File: src/rtl/fft_stage_scheduler.sv
// fft_stage_scheduler: radix-2 DIT address/twiddle sequencer with write-back delay line; FFT_SCHED_LOAD_EN adds a bit-reversed LOAD phase
module fft_stage_scheduler #(
  parameter int N = 16,
  parameter int BF_LATENCY = 2,
  localparam int LOG2N = $clog2(N)
) (
  input  logic             clk,
  input  logic             rst,
  input  logic             start,
  input  logic             issue_ready,
`ifdef FFT_SCHED_LOAD_EN
  input  logic             in_valid,
  output logic             load_we,
  output logic [LOG2N-1:0] load_addr,
`endif
  output logic             busy,
  output logic             done,
  output logic             issue_valid,
  output logic [LOG2N-1:0] rd_addr_a,
  output logic [LOG2N-1:0] rd_addr_b,
  output logic [LOG2N-2:0] tw_addr,
  output logic             wr_en,
  output logic [LOG2N-1:0] wr_addr_a,
  output logic [LOG2N-1:0] wr_addr_b,
  output logic [LOG2N-1:0] stage_idx
);
  localparam int PW = LOG2N - 1;
  localparam int DW = $clog2(BF_LATENCY + 1);
  typedef enum logic [2:0] {IDLE, LOAD, ISSUE, DRAIN, DONE} state_t;
`ifdef FFT_SCHED_LOAD_EN
  localparam state_t FIRST = LOAD;
`else
  localparam state_t FIRST = ISSUE;
`endif
  state_t state, state_nx;
  logic [LOG2N-1:0] stage, pair_ext, half, pos, grp, addr_a, addr_b, tw_sh, tw_full;
  logic [PW-1:0] pair;
  logic [DW-1:0] dcnt;
  logic accept, last_pair, last_stage, drain_end;
  logic sr_v [BF_LATENCY];
  logic [LOG2N-1:0] sr_a [BF_LATENCY];
  logic [LOG2N-1:0] sr_b [BF_LATENCY];
`ifdef FFT_SCHED_LOAD_EN
  logic [LOG2N-1:0] lcnt, lrev;
  assign lrev = {<<{lcnt}};
`endif
  assign accept = (state == ISSUE) && issue_ready;
  assign last_pair = pair == PW'(N / 2 - 1);
  assign last_stage = stage == LOG2N'(LOG2N - 1);
  assign drain_end = dcnt == DW'(BF_LATENCY - 1);
  // butterfly pair addressing for the current stage and pair index
  always_comb begin
    pair_ext = {1'b0, pair};
    half = LOG2N'(1) << stage;
    pos = pair_ext & (half - 1'b1);
    grp = pair_ext >> stage;
    addr_a = (grp << (stage + 1'b1)) | pos;
    addr_b = addr_a + half;
    tw_sh = LOG2N'(PW) - stage;
    tw_full = pos << tw_sh;
  end
  // next-state logic: each stage issues all pairs, then drains the butterfly pipeline
  always_comb begin
    state_nx = state;
    case (state)
      IDLE:  state_nx = start ? FIRST : IDLE;
`ifdef FFT_SCHED_LOAD_EN
      LOAD:  state_nx = (in_valid && lcnt == '1) ? ISSUE : LOAD;
`endif
      ISSUE: state_nx = (accept && last_pair) ? DRAIN : ISSUE;
      DRAIN: state_nx = drain_end ? (last_stage ? DONE : ISSUE) : DRAIN;
      DONE:  state_nx = IDLE;
      default: state_nx = IDLE;
    endcase
  end
  // state register
  always_ff @(posedge clk) state <= rst ? IDLE : state_nx;
  // pair, drain and stage counters
  always_ff @(posedge clk) begin
    if (rst) begin
      stage <= '0;
      pair <= '0;
      dcnt <= '0;
    end else begin
      pair <= accept ? pair + 1'b1 : pair;
      dcnt <= (state == DRAIN) ? dcnt + 1'b1 : '0;
      if (state == DONE) stage <= '0;
      else if (state == DRAIN && drain_end && !last_stage) stage <= stage + 1'b1;
    end
  end
  // write-back delay line matching butterfly latency; free-running so stalls never skew it
  always_ff @(posedge clk) begin
    if (rst) begin
      for (int i = 0; i < BF_LATENCY; i++) begin
        sr_v[i] <= 1'b0;
        sr_a[i] <= '0;
        sr_b[i] <= '0;
      end
    end else begin
      sr_v[0] <= accept;
      sr_a[0] <= addr_a;
      sr_b[0] <= addr_b;
      for (int i = 1; i < BF_LATENCY; i++) begin
        sr_v[i] <= sr_v[i-1];
        sr_a[i] <= sr_a[i-1];
        sr_b[i] <= sr_b[i-1];
      end
    end
  end
`ifdef FFT_SCHED_LOAD_EN
  // input sample loader: writes arriving samples to bit-reversed RAM addresses
  always_ff @(posedge clk) begin
    if (rst) begin
      lcnt <= '0;
      load_we <= 1'b0;
      load_addr <= '0;
    end else begin
      lcnt <= (state == LOAD) ? (in_valid ? lcnt + 1'b1 : lcnt) : '0;
      load_we <= (state == LOAD) && in_valid;
      load_addr <= ((state == LOAD) && in_valid) ? lrev : load_addr;
    end
  end
`endif
  assign busy = state != IDLE;
  assign done = state == DONE;
  assign issue_valid = state == ISSUE;
  assign rd_addr_a = issue_valid ? addr_a : '0;
  assign rd_addr_b = issue_valid ? addr_b : '0;
  assign tw_addr = issue_valid ? tw_full[PW-1:0] : '0;
  assign wr_en = sr_v[BF_LATENCY-1];
  assign wr_addr_a = sr_a[BF_LATENCY-1];
  assign wr_addr_b = sr_b[BF_LATENCY-1];
  assign stage_idx = stage;
endmodule

File: config.mk
export PLATFORM = ihp-sg13g2
export DESIGN_NAME = fft_stage_scheduler
export DESIGN_NICKNAME = d
export VERILOG_FILES = /design/src/rtl/fft_stage_scheduler.sv
export SDC_FILE = /design/constraint.sdc
export NUM_CORES = 1
export LEC_CHECK = 0
export ABC_CLOCK_PERIOD_IN_PS = 1450
export BUFFER_PORTS_ARGS = -buffer_cell sg13g2_buf_2
export CORE_UTILIZATION = 30
export DETAILED_ROUTE_END_ITERATION = 10
export HOLD_SLACK_MARGIN = 0.08
export PLACE_DENSITY_LB_ADDON = 0.15
export SLEW_MARGIN = 20
export SYNTH_ARGS = -nofsm -noshare
export SYNTH_HDL_FRONTEND = slang
export SYNTH_SLANG_ARGS = --single-unit
File: constraint.sdc
create_clock -name clk -period 1.45 [get_ports clk]
set_input_delay 0.0725 -clock clk [delete_from_list [all_inputs] [get_ports clk]]
set_output_delay 0.0725 -clock clk [all_outputs]
set_load 0.02 [all_outputs]
### Yosys cells after proc, flatten, opt, wreduce, memory -nomap -nowiden

Memory sizes are Yosys's and may differ from the RTL's.
Index checks and enable logic that the tools add are counted.

| storage, ports and cells | value |
|---|---|
| logic and storage cells | 58 |
| RAM bits | 18 |
| output and inout bits | 27 |
| bits in latches | 0 |
| memories kept | 3 |
| register bits | 12 |
| ROM bits | 0 |
| input port bits | 4 |

Memories:

| memory | words | width | rd ports | clocked after memory_dff | write ports | RTL line | source |
|---|---|---|---|---|---|---|---|
| sr_a | 2 | 4 | 2 | 0 | 2 | 41 | `logic [LOG2N-1:0] sr_a [BF_LATENCY];` |
| sr_b | 2 | 4 | 2 | 0 | 2 | 42 | `logic [LOG2N-1:0] sr_b [BF_LATENCY];` |
| sr_v | 2 | 1 | 2 | 0 | 2 | 40 | `logic sr_v [BF_LATENCY];` |

| cells by class | value |
|---|---|
| shift operators | 4 |
| reduce and logical (&&, ||, !) cells | 9 |
| divide/modulo/power cells | 0 |
| muxes and demuxes | 17 |
| equal/unequal tests | 6 |
| add/sub/neg operators | 6 |
| bitwise operators | 9 |
| $mul | 0 |
| order comparisons | 0 |

Operator list:

| operator | number |
|---|---|
| $mux W4 | 6 |
| $mux W3 | 3 |
| $pmux W3 S3 | 1 |
| $eq A3 B2 Y1 const B | 2 |
| $eq A3 B3 Y1 const B | 2 |
| $mux W1 | 6 |
| $or A1 B1 Y1 | 6 |
| $add A4 B1 Y4 const B | 1 |
| $add A4 B4 Y4 | 1 |
| $and A3 B4 Y4 | 1 |
| $eq A4 B2 Y1 const B | 1 |
| $logic_and A1 B1 Y1 | 4 |
| $or A4 B4 Y4 | 1 |
| $reduce_or A2 Y1 | 2 |
| $shl A1 B4 Y4 const A | 1 |
| $shl A4 B4 Y3 | 1 |
| $shl A4 B4 Y4 | 1 |
| $shr A3 B4 Y4 | 1 |
| $sub A2 B4 Y4 const A | 1 |
| $sub A4 B1 Y4 const B | 1 |
| $add A3 B1 Y3 const B | 1 |
| $logic_not A3 Y1 | 1 |
| $reduce_bool A3 Y1 | 1 |
| $add A2 B1 Y2 const B | 1 |
| 4 further kinds | 4 |

### Longest topological paths before layout

Gate-level depths: netlist of the first run.

| depth | value |
|---|---|
| depth in word-level cells | 6 |
| gate-level depth with buffers | 5 |
| mapped depth without buffers | 5 |

### Worst setup path before layout of the first run

Ideal clock, no wire load.

| path | value |
|---|---|
| path kind | reg-to-output |
| start | reg state[0] |
| end | out tw_addr[0] |
| path slack | 523 ps |
| stages on the path, launching flop included | 6 |
| data arrival time | 854 ps |
| required time | 1,378 ps |
| cell sequence | dfrbpq_1 nor2_2 nand2_2 inv_2 nand2_1 nor3_1 |

| between the ends | value |
|---|---|
| word-level cells in the longest chain between the ends | 2 |

Ends and longest elaborated chain:

| element | RTL line | source |
|---|---|---|
| from (decl) | 35 | `state_t state, state_nx;` |
| from (signal assigned) | 77 | `always_ff @(posedge clk) state <= rst ? IDLE : state_nx;` |
| $eq A3 B2 Y1 | 126 | `assign issue_valid = state == ISSUE;` |
| via issue_valid | 18 | `output logic issue_valid,` |
| $mux W3 | 129 | `assign tw_addr = issue_valid ? tw_full[PW-1:0] : '0;` |
| to (decl) | 21 | `output logic [LOG2N-2:0] tw_addr,` |

The timed path passes the listed nets, and every way through them passes these cells.

### Final worst setup path of the first run

| path | value |
|---|---|
| start | reg state[0] |
| end | out tw_addr[0] |

| between the ends | value |
|---|---|
| word-level cells in the longest chain between the ends | 2 |

Ends and longest elaborated chain:

| element | RTL line |
|---|---|
| $eq A3 B2 Y1 | 126 |
| $mux W3 | 129 |

No other way between the ends.

==> results.yml, run 1 <==
global_route:
  grt_remaining_overflow: 0
  antenna_found_initial: 0
  grt_usage_pct: 4.13
  grt_pass1_wl_um: 7010
  grt_pass1_vias: 1110
  grt_max_degree: 9
logic_synthesis:
  syn_inst: 153
  synth-seq-cells: 30
  syn_area_sq_um: 2580
  synth_ff_type: "dfrbpq_1"
  yosysWarnings: 1
  yosys-top-cells-count: "30 x dfrbpq_1, 21 x nor2_1, 13 x buf_1, 13 x nor2b_1, 11 x nor3_1"
  post_synth.cell_area_avg_sq_um: 16.9
  ys_top_cells_by_area: "dfrbpq_1 57%, nor2_1 5.9%, nor2b_1 4.6%"
  synth_cell_type_count: 28
  synth_top_area_share_pct: 56.9
  synth-seq-area-share_pct: 56.9
  synth_top_area_cell: "dfrbpq_1"
  synth_most_common_cell: "dfrbpq_1"
clock_tree:
  cts.sinks: 30
  htreeDepth: 3
  cts_setup_buffers: 0
  cts.clk_slew.worst_paths_ns: 0.04
  cts_buffer_depth: 2
  cts_tree: "done"
  worstSkewPairLatency_ns: 0.22
  ctsRootBufferMaster: "buf_4"
  cts_buffers: 9
timing:
  max_freq_ghz: 0.784
  rsz0062_at_grt: "false"
  skew_ns: 0.00458
  fin_crit_ns: 1.28
  drv_fanout: 0
  worst_pin_slew_ns: 0.240
  finalMaxSlewViolations: 0
  tns_ns: 0
  finalHoldViolCount: 0
  post-route-period-util_pct: 88.0
  slew_headroom_pct: 90.4
  setup_violations: 0
placement:
  hpwl_um: 3440
  gp_congestion: 0.467
  numPortBuffers: 30
routing:
  dr.pass1.iters: 4
  drc: 0
  via_per_inst: 5.09
  drt-initial-drc-count: 62
  vias: 1095
  routedWlPerCell_um: 20.5
  postRouteAntennaNets: 0
  routed_wl_um: 4420
power:
  powerDensity_nw_per_um2: 521
  power_mw: 1.64
  leakage_nw: 334
  irDropWorstVdd_mv: 2.27
worst_hold_path:
  hold_path_class: "in2reg"
  min_from: "start"
worst_setup_path:
  cp-start-kind: "flip-flop"
  worst_setup_path_end_kind: "output pin"
  cpPeakStageDelay_ns: 0.23
  worstSetupPathType: "reg2out"
  crit_buf_inv: 2
  crit_fanout: 6
  reg2reg_from: "state[1]"
  crit_slowest_cell: "dfrbpq_1"
  required_ns: 1.38
  crit_start: "state[0]"
  crit_family: "simple AND/OR/NAND/NOR gates"
  path_cells: "nor2_2 > nand2_2 > inv_2 > nand2_1 > nor3_1 > buf_2"
  crit_arrival_ns: 1.20
run:
  max-cap-violations: 0
final_layout:
  drive_gt1_share_pct: 20.5
  n_antenna_cell: 0
  fillCellCount: 551
  syn_to_final_growth_pct: 22.0
  nNetsFinal: 219
floorplanning:
  start_util_pct: 30.9
  taps: 0
  io_pins: 31
  std_cell_rows: 24
  core_sq_um: 8360
  die_x_um: 128
  chipHeight_um: 128
  die_area_sq_um: 16300
status:
  status: "complete, no violations"
## power by group
| group | switching, mW | total (mW) | internal (mW) |
|---|---|---|---|
| registers | 0.00704 | 1.14 | 1.14 |
| clock network | 0.194 | 0.425 | 0.230 |
| logic | 0.0452 | 0.0734 | 0.0282 |
## registers in the layout (all words and copies together), names as in the netlist
name,count
sr_a,8
sr_b,8
stage_idx,4
pair,3
state,3
dcnt,2
sr_v,2
## through the flow
step           hold slack (ns)  instances  util, %  area [sq um]  setup slack, ns
2_1_floorplan            0.183        182        -          2790            0.523
3_3_place_gp             0.248        202     35.6          2980            0.374
3_5_place_dp             0.248        202     35.6          2980            0.397
4_1_cts                  0.100        215     37.7          3150            0.149
5_1_grt                  0.145        215     37.7          3150           0.0396
6_report                 0.107        215     37.7          3150            0.175
## layout make-up
| type | instances | area (sq um) | area share [%] |
|---|---|---|---|
| clock buffer | 9 | 131 | 4.15 |
| clock inverter | 2 | 10.9 | 0.346 |
| inverter | 6 | 34.5 | 1.09 |
| multi-input combinational | 100 | 938 | 29.8 |
| sequential | 30 | 1470 | 46.7 |
| tie | 30 | 218 | 6.91 |
| timing repair buffer | 38 | 348 | 11.1 |
## worst register-to-register path: cells and delay by family (launching register included)
family	cells	stage delay, ns
and+or+nand+nor	3	0.50
DFF	1	0.25
xor gates and xnor gates	1	0.14
## cells by family after synthesis
family | share of synthesized area (%)
and+or+nand+nor | 27.1
DFF | 56.9
buffers and inverters | 6.47
AOI/OAI and AO/OA | 5.76
xor gates and xnor gates | 2.81
muxes | 0.703
other | 0.281
## worst paths after layout
| path | endpoint | slack, ns | cells after the start |
|---|---|---|---|
| worst max-delay path | tw_addr[0] | 0.17 | 6 |
| worst min-delay path | state[1] | 0.11 | 5 |
| worst max register to register | stage_idx[3] | 0.45 | 4 |
| worst min register to register | sr_a[0][5] | 0.26 | 1 |
## cells in the final DEF (no fill, tap or decap), types with 3 or more instances in the layout
master,count
nand2_1,6
inv_1,7
and2_1,4
buf_1,6
xnor2_1,3
nand2b_1,4
o21ai_1,6
buf_2,30
tiehi,30
dfrbpq_1,30
nand3_1,3
nor3_1,11
a21oi_1,8
nor2b_1,13
nor2_1,21
buf_4,9
nand4_1,3
## layer usage
metal	track usage, %	wire, um	vias up
Metal5	0	0	-
Metal1	-	-	613
Metal4	0.177	65	0
Metal3	6.56	1920	12
Metal2	10.2	2430	470
## timing repair
action                                 CTS  global route
endpoints found under the hold margin    6             0
resized for setup                        0             0
hold buffers                             2             0
Power figures use the tool's default switching activity.
==> run 2, diff against run 1 <==
- CORE_UTILIZATION: 30 -> 40
- CTS_CLUSTER_SIZE: not set -> 5
- PLACE_DENSITY_LB_ADDON: 0.15 -> not set
==> run 2 against run 1 <==
Power fell by 0.63%. Sequential share of layout area unchanged. Sequential power barely moved. Fmax up 2.0%.
==> results.yml, run 2 (synthesized netlist as in run 1, its figures left out) <==
placement:
  numPortBuffers: 30
  pre_cts_slack_ns: 0.441
  gp_congestion: 0.494
  dp.cells: 202
  hpwl_um: 3270
final_layout:
  syn_to_final_growth_pct: 22.0
  fillCellCount: 370
  finish.utilization_pct: 52.3
  drive_gt1_share_pct: 20.5
  layout_common_cells: "30 x dfrbpq_1, 30 x tiehi, 30 x buf_2"
  nNetsFinal: 219
  fin_cells: 215
  n_antenna_cell: 0
run:
  max-cap-violations: 0
global_route:
  grt_max_degree: 9
  grt_remaining_overflow: 0
  grt_usage_pct: 4.66
  grt_pass1_vias: 1117
  grt_pass1_wl_um: 6780
  antenna_found_initial: 0
worst_setup_path:
  required_ns: 1.38
  crit_arrival_ns: 1.18
  worst_setup_path_end_kind: "output pin"
  cpPeakStageDelay_ns: 0.23
  path_cells: "nor2_2 > nand2_2 > inv_2 > nand2_1 > nor3_1 > buf_2"
  crit_buf_inv: 2
  crit_family: "simple AND/OR/NAND/NOR gates"
  path_depth: 6
  cp-start-kind: "flip-flop"
  rrSetupSlack_ns: 0.45
  reg2regPathDepth: 4
  reg2reg_from: "state[0]"
  worstSetupPathType: "reg2out"
  crit_end: "tw_addr[0]"
  crit_slowest_cell: "dfrbpq_1"
  reg2reg_to: "stage_idx[2]"
  crit_start: "state[0]"
  crit_fanout: 6
clock_tree:
  cts_tree: "done"
  cts.clk_slew.worst_paths_ns: 0.04
  cts_buffer_depth: 2
  cts_buffers: 9
  cts_setup_buffers: 0
  cts_resized: 0
  worstSkewPairLatency_ns: 0.21
  htreeDepth: 3
  ctsRootBufferMaster: "buf_4"
  cts.sinks: 30
timing:
  fin_crit_ns: 1.25
  drv_fanout: 0
  tns_ns: 0
  post-route-period-util_pct: 86.2
  skew_ns: 0.00414
  rsz0062_at_grt: "false"
  finalMaxSlewViolations: 0
  finalHoldViolCount: 0
  worst_pin_slew_ns: 0.240
  setup_violations: 0
  fin_ws_ns: 0.200
  slew_headroom_pct: 90.4
  max_freq_ghz: 0.800
routing:
  dr.pass1.iters: 4
  routed_wl_um: 4160
  vias: 1096
  via_per_inst: 5.10
  routedWlPerCell_um: 19.3
  postRouteAntennaNets: 0
  drc: 0
  drt-initial-drc-count: 69
floorplanning:
  die_area_sq_um: 13300
  core_sq_um: 6020
  taps: 0
  std_cell_rows: 20
  chipHeight_um: 115
  io_pins: 31
  die_x_um: 115
  start_util_pct: 42.9
power:
  irDropWorstVdd_mv: 3.07
  leakage_nw: 188
  powerDensity_nw_per_um2: 518
status:
  status: "complete, no violations"
worst_hold_path:
  hold_path_class: "in2reg"
==> run 2: cell counts in the layout (fill, tap and decap cells not counted) <==
Identical to the previous run, type by type.
==> run 2: per-stage QoR <==
step | instance area (sq um) | hold WS, ns | total power [mW]
3_3_place_gp | 2980 | 0.248 | 1.22
6_report | 3150 | 0.108 | 1.63
5_1_grt | 3150 | 0.140 | 1.70
4_1_cts | 3150 | 0.100 | 1.65
3_5_place_dp | 2980 | 0.249 | 1.22
2_1_floorplan | 2790 | 0.183 | 1.20
==> run 2: how the worst min path moves through the flow <==
| stage | start | slack [ns] | end | cells past startpoint |
|---|---|---|---|---|
| floorplan | issue_ready | 0.18 | sr_v[0][0] | 2 |
| global placement | sr_b[0][3] | 0.25 | sr_b[0][7] | 1 |
| detailed placement | sr_a[0][2] | 0.25 | sr_a[0][6] | 1 |
| CTS | start | 0.10 | state[1] | 5 |
| global route | start | 0.14 | state[1] | 5 |
| finish | start | 0.11 | state[1] | 5 |
==> run 2: layout make-up <==
cell class	instances	area (sq um)	share of cell area, %
Timing Repair Buffer	38	348	11.1
Multi-Input combinational cell	100	938	29.8
Clock inverter	2	10.9	0.346
Sequential cell	30	1470	46.7
Tie cell	30	218	6.91
Clock buffer	9	131	4.15
Inverter	6	34.5	1.09
==> run 2: metal layers <==
| layer | part of all wire, % | track usage (%) | vias up | wire length (um) |
|---|---|---|---|---|
| Metal1 | - | - | 609 | - |
| Metal2 | 53 | 12.1 | 458 | 2220 |
| Metal3 | 42 | 7.02 | 29 | 1760 |
| Metal4 | 4.3 | 0.210 | 0 | 180 |
| Metal5 | 0 | 0 | - | 0 |
==> run 2: report_power, final <==
| part | switching [mW] | total (mW) | internal, mW |
|---|---|---|---|
| combinational | 0.0446 | 0.0728 | 0.0282 |
| clock | 0.185 | 0.415 | 0.230 |
| sequential | 0.00670 | 1.14 | 1.14 |
==> run 2: tightest hold or removal path: stages <==
cell     delay (ns)
buf_2          0.06
nor2_1         0.05
nor2_1         0.04
a21oi_1        0.04
nor2b_1        0.03
==> run 2: repair_timing <==
action                                  CTS  global route
endpoints found under the setup margin    0             0
hold buffers                              2             0
endpoints found under the hold margin     4             0
==> run 3, diff against run 2 <==
- BUFFER_PORTS_ARGS: -buffer_cell sg13g2_buf_2 -> -buffer_cell sg13g2_buf_1
==> run 3 against run 2 <==
Worst setup slack got worse by 0.022 ns. Sequential share of layout area rose by 1.1 points. Highest routed layer unchanged. Critical path depth unchanged. Largest cell class unchanged. Critical path type unchanged.
==> results.yml, run 3 (synthesized netlist as in run 1, its figures left out) <==
status:
  status: "complete, no violations"
routing:
  routed_wl_um: 4260
  drt-initial-drc-count: 64
  vias: 1100
  routedWlPerCell_um: 19.9
  via_per_inst: 5.14
  dr.pass1.iters: 4
  postRouteAntennaNets: 0
  drc: 0
clock_tree:
  cts_buffer_depth: 2
  cts.clk_slew.worst_paths_ns: 0.03
  htreeDepth: 3
  cts_buffers: 9
  cts_hold_buf: 1
  cts_resized: 0
  cts_tree: "done"
  cts_setup_buffers: 0
  ctsRootBufferMaster: "buf_4"
  cts.sinks: 30
  worstSkewPairLatency_ns: 0.21
floorplanning:
  core_sq_um: 6020
  chipHeight_um: 115
  die_x_um: 115
  start_util_pct: 42.9
  taps: 0
  die_area_sq_um: 13300
  io_pins: 31
  std_cell_rows: 20
timing:
  fin_crit_ns: 1.27
  worst_pin_slew_ns: 0.229
  rsz0062_at_grt: "false"
  tns_ns: 0
  drv_fanout: 0
  max_freq_ghz: 0.786
  finalMaxSlewViolations: 0
  setup_violations: 0
  skew_ns: 0.00550
  finalHoldViolCount: 0
  post-route-period-util_pct: 87.7
  slew_headroom_pct: 90.9
worst_hold_path:
  min_path_cells: 2
  min_from: "rst"
  hold_path_class: "in2reg"
  min_to: "sr_b[0][1]"
final_layout:
  finish.utilization_pct: 51.1
  final_area_sq_um: 3080
  nNetsFinal: 218
  drive_gt1_share_pct: 6.54
  n_antenna_cell: 0
  final_common_cell: "buf_1"
  syn_to_final_growth_pct: 19.3
  layout_common_cells: "36 x buf_1, 30 x dfrbpq_1, 30 x tiehi"
  fillCellCount: 335
worst_setup_path:
  crit_slowest_cell: "dfrbpq_1"
  reg2reg_from: "state[0]"
  crit_fanout: 6
  cp-start-kind: "flip-flop"
  cpPeakStageDelay_ns: 0.22
  worstSetupPathType: "reg2out"
  rrSetupSlack_ns: 0.48
  reg2regPathDepth: 4
  crit_arrival_ns: 1.20
  path_cells: "nor2_2 > nand2_2 > inv_2 > nand2_1 > nor3_1 > buf_1"
  reg2reg_to: "stage_idx[2]"
  required_ns: 1.38
  worst_setup_path_end_kind: "output pin"
power:
  leakage_nw: 198
  irDropWorstVdd_mv: 15.4
  power_mw: 1.63
  powerDensity_nw_per_um2: 530
placement:
  placed_area_sq_um: 2920
  gp_congestion: 0.485
  hpwl_um: 3370
  numPortBuffers: 30
global_route:
  grt_max_degree: 9
  grt_usage_pct: 4.87
  grt_pass1_vias: 1073
  grt_pass1_wl_um: 6980
  grt_remaining_overflow: 0
  antenna_found_initial: 0
run:
  max-cap-violations: 0
-- run 3: changes by cell type in the layout (fill, tap and decap cells not counted) --
cell and delta:
dlygate4sd3_1 -1, buf_2 -30, buf_1 +30
-- run 3: worst max-delay path, delay by kind of cell, from the launching register on --
kind	cells	cell delay, ns
DFF	1	0.22
and+or+nand+nor	4	0.53
buffers and inverters	2	0.24
-- run 3: stage by stage --
| stage | worst slack (ns) | hold WS, ns | std cells |
|---|---|---|---|
| 6_report | 0.178 | 0.0889 | 214 |
| 5_1_grt | 0.0288 | 0.0881 | 214 |
| 4_1_cts | 0.164 | 0.0845 | 214 |
| 3_5_place_dp | 0.404 | 0.248 | 202 |
| 3_3_place_gp | 0.423 | 0.248 | 202 |
| 2_1_floorplan | 0.523 | 0.183 | 182 |
-- run 3: layout make-up --
type | instances | area [sq um] | area share, %
Inverter | 6 | 34.5 | 1.12
Clock buffer | 9 | 131 | 4.24
Tie cell | 30 | 218 | 7.07
Sequential cell | 30 | 1470 | 47.7
Clock inverter | 2 | 10.9 | 0.354
Multi-Input combinational cell | 100 | 938 | 30.5
Timing Repair Buffer | 37 | 278 | 9.02
-- run 3: metal layers --
| metal | global-route usage (%) | part of all wire (%) | vias to the layer above | wire length, um |
|---|---|---|---|---|
| Metal4 | 0 | 6.4 | 0 | 272 |
| Metal2 | 13.6 | 54 | 447 | 2310 |
| Metal1 | - | - | 608 | - |
| Metal3 | 6.81 | 39 | 45 | 1670 |
| Metal5 | 0 | 0 | - | 0 |
-- run 3: power by group --
group | switching (mW) | internal [mW]
clock | 0.190 | 0.230
sequential | 0.00634 | 1.14
combinational | 0.0459 | 0.0232
total | 0.243 | 1.39
-- run 3: worst max-delay path by stage --
| stage | start | end | slack, ns | cells past startpoint |
|---|---|---|---|---|
| finish | state[0] | tw_addr[0] | 0.18 | 6 |
| global route | state[0] | tw_addr[0] | 0.03 | 6 |
| CTS | state[0] | tw_addr[0] | 0.16 | 6 |
| detailed placement | state[0] | tw_addr[0] | 0.40 | 6 |
| global placement | state[0] | tw_addr[0] | 0.42 | 6 |
| floorplan | state[0] | tw_addr[0] | 0.52 | 5 |
